[src/rtl/mem_access_unit.sv]
// MEM-stage data-memory access controller: req/ready port, byte/half/word lane steering,
// load extension and pipeline stall.
// Optional feature: define DMEM_TIMEOUT_EN to abort accesses that see no ready for
// TIMEOUT_CYCLES cycles. Without it, BUSY waits indefinitely and o_bus_err is tied to 0.
module mem_access_unit #(
  parameter int unsigned DATA_WIDTH     = 32,
  parameter int unsigned STRB_WIDTH     = 4,
  parameter int unsigned TIMEOUT_CYCLES = 16
) (
  input  logic                  clk,
  input  logic                  i_rst_n,
  input  logic                  i_valid,
  input  logic                  i_mem_read,
  input  logic                  i_mem_write,
  input  logic [2:0]            i_funct3,
  input  logic [DATA_WIDTH-1:0] i_addr,
  input  logic [DATA_WIDTH-1:0] i_wdata,
  output logic                  o_stall,
  output logic [DATA_WIDTH-1:0] o_rdata,
  output logic                  o_rvalid,
  output logic                  o_misaligned,
  output logic                  o_bus_err,
  output logic                  o_dmem_req,
  output logic                  o_dmem_we,
  output logic [DATA_WIDTH-1:0] o_dmem_addr,
  output logic [DATA_WIDTH-1:0] o_dmem_wdata,
  output logic [STRB_WIDTH-1:0] o_dmem_wstrb,
  input  logic                  i_dmem_ready,
  input  logic [DATA_WIDTH-1:0] i_dmem_rdata
);

  if (DATA_WIDTH != 32 || STRB_WIDTH != DATA_WIDTH / 8 || TIMEOUT_CYCLES == 0) begin : g_param_err
    $error("mem_access_unit: unsupported parameter combination");
  end

  typedef enum logic [1:0] {StIdle, StBusy, StDone} state_e;

  state_e                  state_q, state_d;
  logic [DATA_WIDTH-1:0]   rdata_q, rdata_d;
  logic                    rvalid_q, rvalid_d;
  logic                    mis_q, mis_d;
  logic                    bus_err_q, bus_err_d;
  logic                    req_q, req_d;
  logic                    we_q, we_d;
  logic [DATA_WIDTH-1:0]   addr_q, addr_d;
  logic [DATA_WIDTH-1:0]   wdata_q, wdata_d;
  logic [STRB_WIDTH-1:0]   wstrb_q, wstrb_d;
  logic [1:0]              off_q, off_d;
  logic [2:0]              f3_q, f3_d;

`ifdef DMEM_TIMEOUT_EN
  localparam int unsigned CntW = (TIMEOUT_CYCLES > 1) ? $clog2(TIMEOUT_CYCLES) : 1;
  localparam logic [CntW-1:0] CntLast = CntW'(TIMEOUT_CYCLES - 1);
  logic [CntW-1:0]         cnt_q, cnt_d;
`endif

  logic                    acc, is_byte, is_half, misaligned;
  logic [DATA_WIDTH-1:0]   st_wdata, ld_shift, ld_data;
  logic [STRB_WIDTH-1:0]   st_wstrb;

  // Access decode, alignment check and store lane steering from the EX/MEM inputs
  always_comb begin
    acc     = i_valid & (i_mem_read | i_mem_write);
    is_byte = (i_funct3 == 3'b000) || (i_funct3 == 3'b100);
    is_half = (i_funct3 == 3'b001) || (i_funct3 == 3'b101);
    // Undefined funct3 encodings fall through to word handling
    if (is_byte)      misaligned = 1'b0;
    else if (is_half) misaligned = i_addr[0];
    else              misaligned = (i_addr[1:0] != 2'b00);
    st_wdata = i_wdata;
    st_wstrb = '1;
    if (is_byte) begin
      st_wdata = {STRB_WIDTH{i_wdata[7:0]}};
      st_wstrb = STRB_WIDTH'(1) << i_addr[1:0];
    end else if (is_half) begin
      st_wdata = {(STRB_WIDTH / 2){i_wdata[15:0]}};
      st_wstrb = STRB_WIDTH'(3) << i_addr[1:0];
    end
  end

  // Load extraction and sign/zero extension using the registered offset and size
  always_comb begin
    ld_shift = i_dmem_rdata >> {off_q, 3'b000};
    unique case (f3_q)
      3'b000:  ld_data = {{(DATA_WIDTH - 8){ld_shift[7]}}, ld_shift[7:0]};
      3'b100:  ld_data = {{(DATA_WIDTH - 8){1'b0}}, ld_shift[7:0]};
      3'b001:  ld_data = {{(DATA_WIDTH - 16){ld_shift[15]}}, ld_shift[15:0]};
      3'b101:  ld_data = {{(DATA_WIDTH - 16){1'b0}}, ld_shift[15:0]};
      default: ld_data = i_dmem_rdata;
    endcase
  end

  // Next-state and registered-output logic
  always_comb begin
    state_d   = state_q;
    rdata_d   = rdata_q;
    rvalid_d  = 1'b0;
    mis_d     = 1'b0;
    bus_err_d = 1'b0;
    req_d     = req_q;
    we_d      = we_q;
    addr_d    = addr_q;
    wdata_d   = wdata_q;
    wstrb_d   = wstrb_q;
    off_d     = off_q;
    f3_d      = f3_q;
`ifdef DMEM_TIMEOUT_EN
    cnt_d     = cnt_q;
`endif
    unique case (state_q)
      StIdle: begin
        if (acc && misaligned) begin
          mis_d = 1'b1;
        end else if (acc) begin
          req_d   = 1'b1;
          we_d    = ~i_mem_read;
          addr_d  = {i_addr[DATA_WIDTH-1:2], 2'b00};
          wdata_d = st_wdata;
          wstrb_d = i_mem_read ? '0 : st_wstrb;
          off_d   = i_addr[1:0];
          f3_d    = i_funct3;
          state_d = StBusy;
`ifdef DMEM_TIMEOUT_EN
          cnt_d   = '0;
`endif
        end
      end
      StBusy: begin
        if (i_dmem_ready) begin
          if (!we_q) rdata_d = ld_data;
          req_d    = 1'b0;
          rvalid_d = 1'b1;
          state_d  = StDone;
`ifdef DMEM_TIMEOUT_EN
        end else if (cnt_q == CntLast) begin
          req_d     = 1'b0;
          bus_err_d = 1'b1;
          state_d   = StDone;
        end else begin
          cnt_d = cnt_q + 1'b1;
`endif
        end
      end
      StDone:  state_d = StIdle;
      default: state_d = StIdle;
    endcase
  end

  // State and output registers with synchronous active-low reset
  always_ff @(posedge clk) begin
    if (!i_rst_n) begin
      state_q   <= StIdle;
      rdata_q   <= '0;
      rvalid_q  <= 1'b0;
      mis_q     <= 1'b0;
      bus_err_q <= 1'b0;
      req_q     <= 1'b0;
      we_q      <= 1'b0;
      addr_q    <= '0;
      wdata_q   <= '0;
      wstrb_q   <= '0;
      off_q     <= '0;
      f3_q      <= '0;
`ifdef DMEM_TIMEOUT_EN
      cnt_q     <= '0;
`endif
    end else begin
      state_q   <= state_d;
      rdata_q   <= rdata_d;
      rvalid_q  <= rvalid_d;
      mis_q     <= mis_d;
      bus_err_q <= bus_err_d;
      req_q     <= req_d;
      we_q      <= we_d;
      addr_q    <= addr_d;
      wdata_q   <= wdata_d;
      wstrb_q   <= wstrb_d;
      off_q     <= off_d;
      f3_q      <= f3_d;
`ifdef DMEM_TIMEOUT_EN
      cnt_q     <= cnt_d;
`endif
    end
  end

  // Stall covers the accepting IDLE cycle and every BUSY cycle
  always_comb begin
    o_stall = (state_q == StBusy) || ((state_q == StIdle) && acc && !misaligned);
  end

  assign o_rdata      = rdata_q;
  assign o_rvalid     = rvalid_q;
  assign o_misaligned = mis_q;
`ifdef DMEM_TIMEOUT_EN
  assign o_bus_err    = bus_err_q;
`else
  assign o_bus_err    = 1'b0;
`endif
  assign o_dmem_req   = req_q;
  assign o_dmem_we    = we_q;
  assign o_dmem_addr  = addr_q;
  assign o_dmem_wdata = wdata_q;
  assign o_dmem_wstrb = wstrb_q;

endmodule

[config.mk]
export PLATFORM = ihp-sg13g2
export DESIGN_NAME = mem_access_unit
export DESIGN_NICKNAME = d
export VERILOG_FILES = /design/src/rtl/mem_access_unit.sv
export SDC_FILE = /design/constraint.sdc
export NUM_CORES = 1
export LEC_CHECK = 0
export ABC_AREA = 1
export BUFFER_PORTS_ARGS = -buffer_cell sg13g2_buf_4
export CAP_MARGIN = 20
export CORE_ASPECT_RATIO = 1.1
export CORE_MARGIN = 25
export CORE_UTILIZATION = 40
export DETAILED_ROUTE_END_ITERATION = 7
export GPL_ROUTABILITY_DRIVEN = 0
export PLACE_DENSITY = 0.68
export SETUP_SLACK_MARGIN = 0.02
export SYNTH_ARGS = -nofsm -noshare
export SYNTH_HDL_FRONTEND = slang
export SYNTH_SLANG_ARGS = --single-unit
[constraint.sdc]
create_clock -name clk -period 0.9 [get_ports clk]
set_input_delay 0.18 -clock clk [delete_from_list [all_inputs] [get_ports clk]]
set_output_delay 0.18 -clock clk [all_outputs]
set_load 0.01 [all_outputs]
After elaboration in Yosys (flattened, before gate mapping)
Cells that the tools add are included.

storage, ports and cells
  register bits after elaboration = 109
  input port bits = 105
  output and inout port bits = 106
  logic and storage cells = 65

cells by class
  equality and inequality tests = 10
  shifts and indexed selects = 3
  muxes and demuxes = 18
  bitwise operators = 5
  reductions and logical operators = 18

operator list
  operator                                              number
  one-hot mux 32 bit (4 select lines)                   1
  2-to-1 mux 32 bit                                     2
  right shift 32 x 5 -> 16 bit                          1
  equality test 3 bit (second input constant)           4
  2-to-1 mux 4 bit                                      3
  AND reduction 3 bit                                   3
  2-to-1 mux 1 bit                                      7
  equality test 3 x 1 -> 1 bit (second input constant)  2
  zero test 3 bit                                       2
  2-to-1 mux 2 bit                                      3
  inequality test 2 bit (second input constant)         3
  one-hot mux 2 bit (2 select lines)                    1
  AND reduction 2 bit                                   2
  AND reduction 4 bit                                   1
  nonzero test 2 bit                                    2
  left shift 1 x 2 -> 4 bit (first input constant)      1
  left shift 2 x 2 -> 4 bit (first input constant)      1
  logical AND 1 bit                                     3
  logical OR 1 bit                                      3
  NOT 1 bit                                             3
  equality test 2 x 1 -> 1 bit (second input constant)  1
  zero test 2 bit                                       1
  one-hot mux 1 bit (2 select lines)                    1
  AND 1 bit                                             1
  other kinds (2)                                       2

Depth between registers and ports, before layout
Gate-level depths: netlist of run 1.

  depth after elaboration = 7
  depth in mapped cells = 12
  depth with buffers taken out = 9

Worst setup path after synthesis of run 1
Ideal clock, no wire load.

  path type = register to register
  start = register off_q[0]
  end = register rdata_q[18], in the netlist o_rdata[18]
  setup time = 118 ps
  arrival time = 912 ps
  data required time = 782 ps
  setup slack = -130 ps
  cell stages (with the launch flop) = 13
  path buffers = 3
  period minus slack after synthesis = 1030 ps
  path through = dfrbpq_1 buf_16 inv_4 nand2_1 nand2_1 nand2_1 nand2_2 nand3_1 buf_4 nand2_2 buf_8 nor2b_2 nor2b_2

on the way
  cells in the longest elaborated chain, start to end = 2

RTL lines
  element                              line  RTL
  start, declared                      48    logic [1:0] off_q, off_d;
  start signal, assigned               162   off_q <= '0;
  start signal, assigned               178   off_q <= off_d;
  right shift 32 x 5 -> 16 bit         83    ld_shift = i_dmem_rdata >> {off_q, 3'b000};
  one-hot mux 32 bit (4 select lines)  84    unique case (f3_q)
  end signal, assigned                 169   rdata_q <= rdata_d;
  end, declared                        39    logic [DATA_WIDTH-1:0] rdata_q, rdata_d;

No other way between the ends.
A chain may end at the register's enable or synchronous reset.

Worst setup path after layout of run 1
  start = register state_q[0]
  end = output port o_stall

on the way
  cells in the longest elaborated chain, start to end = 4
  elaborated cells between the ends (all ways) = 5
  those cells by class = eq/ne: 1; reduce/logical: 4

RTL lines
  element                         line  RTL
  start, declared                 38    state_e state_q, state_d;
  start signal, assigned          152   state_q <= StIdle;
  start signal, assigned          168   state_q <= state_d;
  zero test 2 bit                 188   o_stall = (state_q == StBusy) || ((state_q == StIdle) && acc && !misaligned);
  logical AND 1 bit (2 in a row)  188
  logical OR 1 bit *              188
  end, declared                   18    output logic o_stall,

Mark *: on every way between the ends. The rest lies on a longest branch, timed or not.

==> metrics, run 1 <==
outcome=finished with violations; failing checks=max-fanout violations, negative setup slack; Initial Utilization=0.413; Metal3 wire length=13.2 mm; Final period util=1.34; routed length on Metal4=777 um; min-delay worst type=in2reg; DR vias=5738; row cnt=44; clock buffer depth=2; final hold violation count=0; Worst slew margin=0.918; minimum clock period=1.21 ns; pwr dens=785 nW/um2; worst r2r path cells=11; CTS Sinks=109; First-pass DRT Iterations=4; Seq cells post-synth=109; Clk Latency, worst-skew pair=0.30 ns; pins over their fanout limit=1; Metal2 Wirelength=15.2 mm; # port buffers=207; Design Power=13400 uW; CP startpoint=state_q[0]; htree depth=4; CTS buffer count=17; number of global-route vias before repair=5953; diodes inserted=0; drt via density=4.99; remaining global-route overflow=0; RR Endpoint=o_dmem_wdata[24]; WL/cell=25.3 um; setup ws final=-0.309 ns; worst-path fanout max=2; final wirelength=29.1 mm; critical path arrival=1.03 ns; Syn Area/Cell=15.0 um2; most common cell in the netlist=a21oi_1; area leader, netlist=dfrbpq_1; first-pass GRT wire length=42.0 mm; leakage=0.684 uW; Synth top cells by count=137 x a21oi_1, 109 x dfrbpq_1, 98 x o21ai_1; All-Layer GR Usage=0.0842; worst r2r src=state_q[0]; unrepaired setup endpoints after global routing=true; Reg clk slew, reported paths=0.03 ns; final hold slack=0.0691 ns; distinct cell type count after synthesis=27; total of max-cap violations=0; Die ar.=45500 um2; # DRC=0; area grow syn2layout=60.1%; Die Wd=206 um; cell count after synthesis=711; share of layout cells above drive strength 1=0.376; DP HPWL=24.1 mm; yosys warns=1; Crit Path Category=reg2out; predominant post-synthesis flop cell=dfrbpq_1; worst slew pin tran=0.206 ns; antenna violations before repair=0; Tapcells=0; crit path launch type=flip-flop; largest cells by area after synthesis=dfrbpq_1 50%, a21oi_1 12%, o21ai_1 8.3%; worst vdd ir=5.94 mV; CP Capture Point=o_stall; FMAX=827 MHz; CTS tree=done; CP endpoint kind=primary output; initial DRC count=296; core box area=25800 um2; register area share after synthesis=0.501; Reg2Reg Setup Slack=-0.30 ns; Cell Area, Synth=10600 um2; Pins Over Slew Limit=0; post-layout net count=1243; worst path required time=0.72 ns; ANT nets after route=0; top cell type's share of synthesized area=0.501; skew final=0.00378 ns; final setup vio count=107; Ports=211; pin count of the biggest net entering global routing=17; CTS root buf=buf_8; die height=221 um
==> worst max-delay path, cell delays in order, from the launching register on <==
cell and delay (ns):
dfrbpq_2 0.18, inv_2 0.03, nand2b_1 0.07, nor3_2 0.13, nand2_2 0.09, buf_8 0.09
nand2b_1 0.04, buf_4 0.09
==> placed cells by master, fill, tap and decap left out <==
cell	n
nor3_2	2
o21ai_1	98
buf_16	24
nor2b_1	8
inv_2	4
buf_2	29
a21oi_1	77
inv_4	2
inv_1	94
nor2_1	28
nand2_1	66
buf_8	27
inv_16	2
nor2_2	18
nor2b_2	26
inv_8	2
buf_4	218
dfrbpq_1	102
nand2b_1	20
nand2_2	12
a221oi_1	2
nand3_1	15
buf_1	80
tielo	3
tiehi	109
dfrbpq_2	7
mux2_1	7
a21oi_2	60
and3_1	8
nor3_1	1
==> area by class of cell <==
cell class | instances | area [um2]
Clock inverter | 3 | 16.3
Tie cell | 112 | 813
Fill cell | 1358 | 8730
Inverter | 101 | 651
Clock buffer | 29 | 836
Multi-Input combinational cell | 448 | 4490
Timing Repair Buffer | 349 | 4900
Sequential cell | 109 | 5350
==> state kept, by name, summed over array words and instances, names as in the netlist <==
| signal | flops |
|---|---|
| o_dmem_wdata | 32 |
| o_rdata | 32 |
| o_dmem_addr | 30 |
| o_dmem_wstrb | 4 |
| f3_q | 3 |
| off_q | 2 |
| state_q | 2 |
| o_dmem_req | 1 |
| o_dmem_we | 1 |
| o_misaligned | 1 |
| o_rvalid | 1 |
==> report_power, final <==
group / internal (uW) / switching [uW]
Clock: 2820 / 1450
Combinational: 1090 / 986
Sequential: 6940 / 107
==> logic make-up (layout without fill, tap and decap cells) <==
| logic type | count (synthesis) | in the layout | share of synthesized area |
|---|---|---|---|
| buffers and inverters | 152 | 482 | 0.117 |
| AND/OR/NAND/NOR | 204 | 204 | 0.165 |
| multiplexers | 7 | 7 | 0.0119 |
| other | 2 | 112 | 0.00136 |
| flip-flops | 109 | 109 | 0.501 |
| AO/OA/AOI/OAI | 237 | 237 | 0.203 |
==> how the worst min path moves through the flow <==
stage / from / to / slack [ns] / cells past startpoint
4_1_cts: i_addr[19] / o_dmem_addr[19] / 0.05 / 3
2_1_floorplan: f3_q[0] / f3_q[0] / 0.28 / 2
3_3_place_gp: o_dmem_addr[12] / o_dmem_addr[12] / 0.28 / 2
3_5_place_dp: o_dmem_addr[22] / o_dmem_addr[22] / 0.28 / 2
5_1_grt: i_dmem_rdata[0] / o_rdata[0] / 0.04 / 3
6_report: i_dmem_rdata[0] / o_rdata[0] / 0.07 / 3
==> through the flow <==
stage / cells / setup slack, ns / util / setup TNS (ns) / instance area (um2)
3_5_place_dp: 1100 / -0.239 / 0.598 / -18.00 / 15400
3_3_place_gp: 1098 / -0.232 / 0.597 / -16.97 / 15400
2_1_floorplan: 821 / -0.0991 / - / -2.13 / 12300
4_1_cts: 1145 / -0.335 / 0.651 / -20.48 / 16800
5_1_grt: 1151 / -0.422 / 0.661 / -31.23 / 17100
6_report: 1151 / -0.309 / 0.661 / -21.40 / 17100
==> layer usage <==
| metal | track usage | share of wire |
|---|---|---|
| Metal5 | 0 | 0 |
| Metal4 | 0.00107 | 0.027 |
| Metal3 | 0.139 | 0.45 |
| Metal2 | 0.204 | 0.52 |
==> timing repair <==
action,in CTS,in global routing
resized for setup,60,40
hold buffers,0,0
setup buffers,14,6
endpoints found under the setup margin,108,111
pin swaps,10,14
No activity file was read; power rests on OpenSTA's default activity.
==> run 2, diff against run 1 <==
- CELL_PAD_IN_SITES_DETAIL_PLACEMENT: not set -> 1
- CELL_PAD_IN_SITES_GLOBAL_PLACEMENT: not set -> 1
- CORE_UTILIZATION: 40 -> 36
- PLACE_DENSITY: 0.68 -> not set
- PLACE_DENSITY_LB_ADDON: not set -> 0.1
- SKIP_CTS_REPAIR_TIMING: not set -> 1
==> run 2 against run 1 <==
Net effect:
- the flow still finishes with violations (max-fanout violations, negative setup slack)
- sequential cell count did not move
- maximum frequency rose by 2.3%
- sequential power barely moved
- non-clock buffer count decreased by 2
- combinational power up 4%
- clock power up 1%
- sequential share of layout area shrank 0.28 points
- first-iteration DRC count rose by 12%
- hold slack got worse by 0.0062 ns
- critical path depth fell by 1
- total power increased by 1.1%
- die area is 8.5% higher
==> metrics, run 2 (same netlist as run 1, synthesis figures left out) <==
initial DRC count=331; pwr dens=788 nW/um2; area grow syn2layout=61.4%; share of layout cells above drive strength 1=0.383; Pins Over Slew Limit=0; Final Util=0.593; Reg clk slew, reported paths=0.03 ns; crit path launch type=flip-flop; Design Area, Final=17200 um2; leakage=0.773 uW; Initial Utilization=0.367; htree depth=4; Psw=2640 uW; worst path required time=0.72 ns; CTS root buf=buf_8; # port buffers=207; clock buffer depth=2; clock power share=0.320; total of max-cap violations=0; WL/cell=27.5 um; # DRC=0; failing checks=max-fanout violations, negative setup slack; setup ws final=-0.282 ns; sequential power share=0.521; skew final=0.0107 ns; CP endpoint kind=primary output; DP Area=15500 um2; final wirelength=31.6 mm; number of fill cells=1957; Ports=211; remaining global-route overflow=0; final hold slack=0.0630 ns; Switching Fraction=0.195; diodes inserted=0; most frequent cells in the layout=220 x buf_4, 109 x tiehi, 106 x dfrbpq_1, 98 x o21ai_1, 94 x inv_1; row cnt=47; DP HPWL=25.6 mm; Die ar.=49300 um2; critical path arrival=1.00 ns; ANT nets after route=0; Clk Latency, worst-skew pair=0.31 ns; drt via density=5.04; Post-Layout Cell Count=1149; First-pass DRT Iterations=4; min-delay worst type=in2reg; antenna violations before repair=0; pins over their fanout limit=1; Multi-input gate area=4470 um2; CTS buffer count=17; DR vias=5796; Seq. cell area=5350 um2; Crit Path Category=reg2out; core box area=29000 um2; FMAX=846 MHz; unrepaired setup endpoints after global routing=true; final setup vio count=107; pin count of the biggest net entering global routing=17; post-layout net count=1241; internal power=10900 uW; Gate power share=0.159; Tapcells=0; number of global-route vias before repair=6198; worst vdd ir=15.4 mV; worst slew pin tran=0.225 ns; All-Layer GR Usage=0.0840; outcome=finished with violations; first-pass GRT wire length=45.3 mm; Worst slew margin=0.910; worst-path fanout max=3; Design Power=13500 uW; final hold violation count=0; die height=230 um; Die Wd=214 um; Final period util=1.31; minimum clock period=1.18 ns; placed cell count=1103; CTS Sinks=109; most common cell after layout, fill and taps aside=buf_4; CTS tree=done
run 2: area by class of cell:
class,count,area share
tie,112,0.0473
inverter,101,0.0379
sequential,109,0.311
multi-input combinational,448,0.260
clock inverter,3,0.000950
clock buffer,29,0.0487
timing repair buffer,347,0.294
run 2: stage by stage:
step,worst slack (ns),setup TNS (ns)
final,-0.282,-19.04
after detailed placement,-0.280,-22.06
after global routing,-0.377,-28.02
after floorplan,-0.0991,-2.13
after global placement,-0.255,-20.84
after CTS,-0.573,-21.32
run 2: final timing paths:
kind	from	end	slack [ns]	cells after the start
worst max-delay path	state_q[1]	o_stall	-0.28	6
worst min-delay path	i_dmem_rdata[6]	o_rdata[6]	0.06	3
worst max register to register	state_q[1]	o_dmem_wstrb[0]	-0.25	10
worst min register to register	o_dmem_addr[18]	o_dmem_addr[18]	0.29	2
run 2: critical path: stages, from the launching register on:
cell and delay [ns]:
dfrbpq_2 0.18, nand2b_1 0.09, nor3_2 0.10, nand2_2 0.10, buf_8 0.10, nand2b_1 0.04
buf_4 0.09
run 2: power groups by stage:
stage	combinational (uW)	sequential [uW]	clock (uW)
after floorplan	989	7140	0
after global placement	1910	7100	0
after detailed placement	1930	7110	0
after CTS	1950	7050	4440
after global routing	2350	7070	4650
final	2160	7050	4330
run 2: layer usage:
layer / up-vias / wire length (um) / GRT usage
Metal1: 3147 / - / -
Metal2: 2585 / 17500 / 0.208
Metal3: 64 / 13600 / 0.133
Metal4: 0 / 551 / 0.00335
Metal5: - / 0 / 0
==> run 3, diff against run 2 <==
- ABC_AREA: 1 -> not set
- CORE_UTILIZATION: 36 -> 37
- SLEW_MARGIN: not set -> 5
==> run 3 against run 2 <==
Net effect:
- the flow still finishes with violations (max-fanout violations, negative setup slack)
- worst setup slack worse by 0.077 ns
- non-clock buffer count grew 25
- maximum frequency shrank 6.1%
- sequential power decreased by 1%
- critical path type unchanged
- critical endpoint unchanged
- largest cell class is now non-clock buffers
- highest routed layer unchanged
==> metrics, run 3 <==
outcome=finished with violations; failing checks=max-fanout violations, negative setup slack; minimum clock period=1.26 ns; Final period util=1.40; Metal2 Wirelength=19.1 mm; pin count of the biggest net entering global routing=17; Largest delay share family, worst path=simple AND/OR/NAND/NOR gates; number of fill cells=1734; diodes inserted=0; crit path launch type=flip-flop; Tapcells=0; Initial Utilization=0.379; Reg clk slew, reported paths=0.03 ns; leakage=0.722 uW; min-delay worst type=in2reg; area grow syn2layout=64.9%; FMAX=795 MHz; distinct cell type count after synthesis=28; Syn Area/Cell=17.0 um2; worst r2r path cells=8; Final Util=0.625; worst path required time=0.72 ns; pwr dens=755 nW/um2; Design Area, Final=17400 um2; Metal3 wire length=14.1 mm; CTS Sinks=109; # port buffers=207; most common cell in the netlist=dfrbpq_1; worst-path fanout max=7; CP max-delay cell=dfrbpq_2; pins over their fanout limit=1; skew final=0.00494 ns; First-pass DRT Iterations=4; DP Area=15600 um2; Reg2Reg Setup Slack=-0.34 ns; Clk Latency, worst-skew pair=0.30 ns; antenna violations before repair=0; DR vias=6040; core box area=27900 um2; clock buffer depth=2; Crit Path Category=reg2out; critical path arrival=1.08 ns; Worst slew margin=0.902; top cell type's share of synthesized area=0.506; cell count after synthesis=622; row cnt=46; first-pass GRT wire length=48.3 mm; hold path cells=3; Ports=211; Cell Area, Synth=10600 um2; register area share after synthesis=0.506; # DRC=0; post-layout net count=1157; CP endpoint kind=primary output; routed length on Metal4=945 um; total of max-cap violations=0; remaining global-route overflow=0; Cell Chain, Critical Path=nor2_2, and3_2, buf_8, a21o_1, buf_8; number of global-route vias before repair=6363; largest cells by area after synthesis=dfrbpq_1 51%, mux2_1 9.6%, a21oi_1 8.7%; ANT nets after route=0; CTS root buf=buf_8; unrepaired setup endpoints after global routing=true; Seq cells post-synth=109; WL/cell=32.4 um; worst slew pin tran=0.245 ns; drt via density=5.74; crit path buf inv count=2; area leader, netlist=dfrbpq_1; worst vdd ir=24.8 mV; predominant post-synthesis flop cell=dfrbpq_1; CTS tree=done; most common cell after layout, fill and taps aside=buf_4; setup ws final=-0.358 ns; Pins Over Slew Limit=0; CP dominant cell by count=buf_8; Die Wd=211 um; worst r2r src=state_q[1]; CTS buffer count=17; htree depth=4; Synth top cells by count=109 x dfrbpq_1, 101 x a21oi_1, 80 x o21ai_1; die height=227 um; CP peak stage delay=0.19 ns; yosys warns=1; Die ar.=48000 um2; share of layout cells above drive strength 1=0.350; final wirelength=34.1 mm; DP HPWL=28.0 mm; All-Layer GR Usage=0.0904; RR Endpoint=o_dmem_wstrb[3]; final hold violation count=0; Design Power=13100 uW; final setup vio count=108; most frequent cells in the layout=210 x buf_4, 109 x tiehi, 104 x dfrbpq_1, 88 x a21oi_1, 80 x o21ai_1; Hold Path Sink=o_dmem_addr[24]; initial DRC count=329; hold_sp=i_addr[24]
## run 3: kinds of logic (layout without fill, tap and decap cells)
| kind of cell | after synthesis | in the layout | share of synthesized area |
|---|---|---|---|
| buffers and inverters | 84 | 405 | 0.0608 |
| DFF | 109 | 109 | 0.506 |
| muxes | 57 | 57 | 0.0998 |
| AOI/OAI and AO/OA | 219 | 219 | 0.198 |
| other | 2 | 112 | 0.00137 |
| and+or+nand+nor | 151 | 151 | 0.134 |
## run 3: tightest hold or removal path, cell delays in order
cell and delay, ns:
buf_4 0.06, nand3_1 0.03, a21oi_1 0.05
## run 3: worst max path at each step
stage	startpoint	end	slack, ns	cells after the start
global placement	state_q[0]	o_dmem_addr[26]	-0.24	6
finish	state_q[1]	o_stall	-0.36	5
CTS	state_q[0]	o_stall	-0.57	5
floorplan	state_q[1]	o_rdata[16]	-0.22	7
global route	state_q[1]	o_stall	-0.43	5
detailed placement	state_q[0]	o_dmem_addr[26]	-0.29	6
## run 3: cell type report
| cell class | instances | area [um2] | area share |
|---|---|---|---|
| Timing Repair Buffer | 372 | 5560 | 0.319 |
| Sequential cell | 109 | 5350 | 0.307 |
| Clock buffer | 17 | 749 | 0.0430 |
| Multi-Input combinational cell | 427 | 4850 | 0.279 |
| Clock inverter | 3 | 16.3 | 0.000938 |
| Inverter | 13 | 70.8 | 0.00406 |
| Tie cell | 112 | 813 | 0.0467 |
## run 3: report_power, final
part / switching (uW) / internal (uW)
registers: 96.7 / 6860
logic: 926 / 1190
clock network: 1400 / 2670
## run 3: stage by stage
step / std cells / hold WS [ns] / worst slack (ns) / setup TNS, ns
5_1_grt: 1053 / 0.0244 / -0.434 / -31.16
6_report: 1053 / 0.0568 / -0.358 / -24.78
2_1_floorplan: 732 / 0.289 / -0.223 / -3.58
3_3_place_gp: 1014 / 0.284 / -0.244 / -21.95
3_5_place_dp: 1014 / 0.288 / -0.294 / -24.92
4_1_cts: 1034 / 0.0251 / -0.569 / -25.54
## run 3: per-layer routing
layer	track usage	vias up	share of wire
Metal5	0	-	0
Metal4	0.00101	0	0.028
Metal3	0.133	107	0.41
Metal2	0.240	2858	0.56
Metal1	-	3075	-
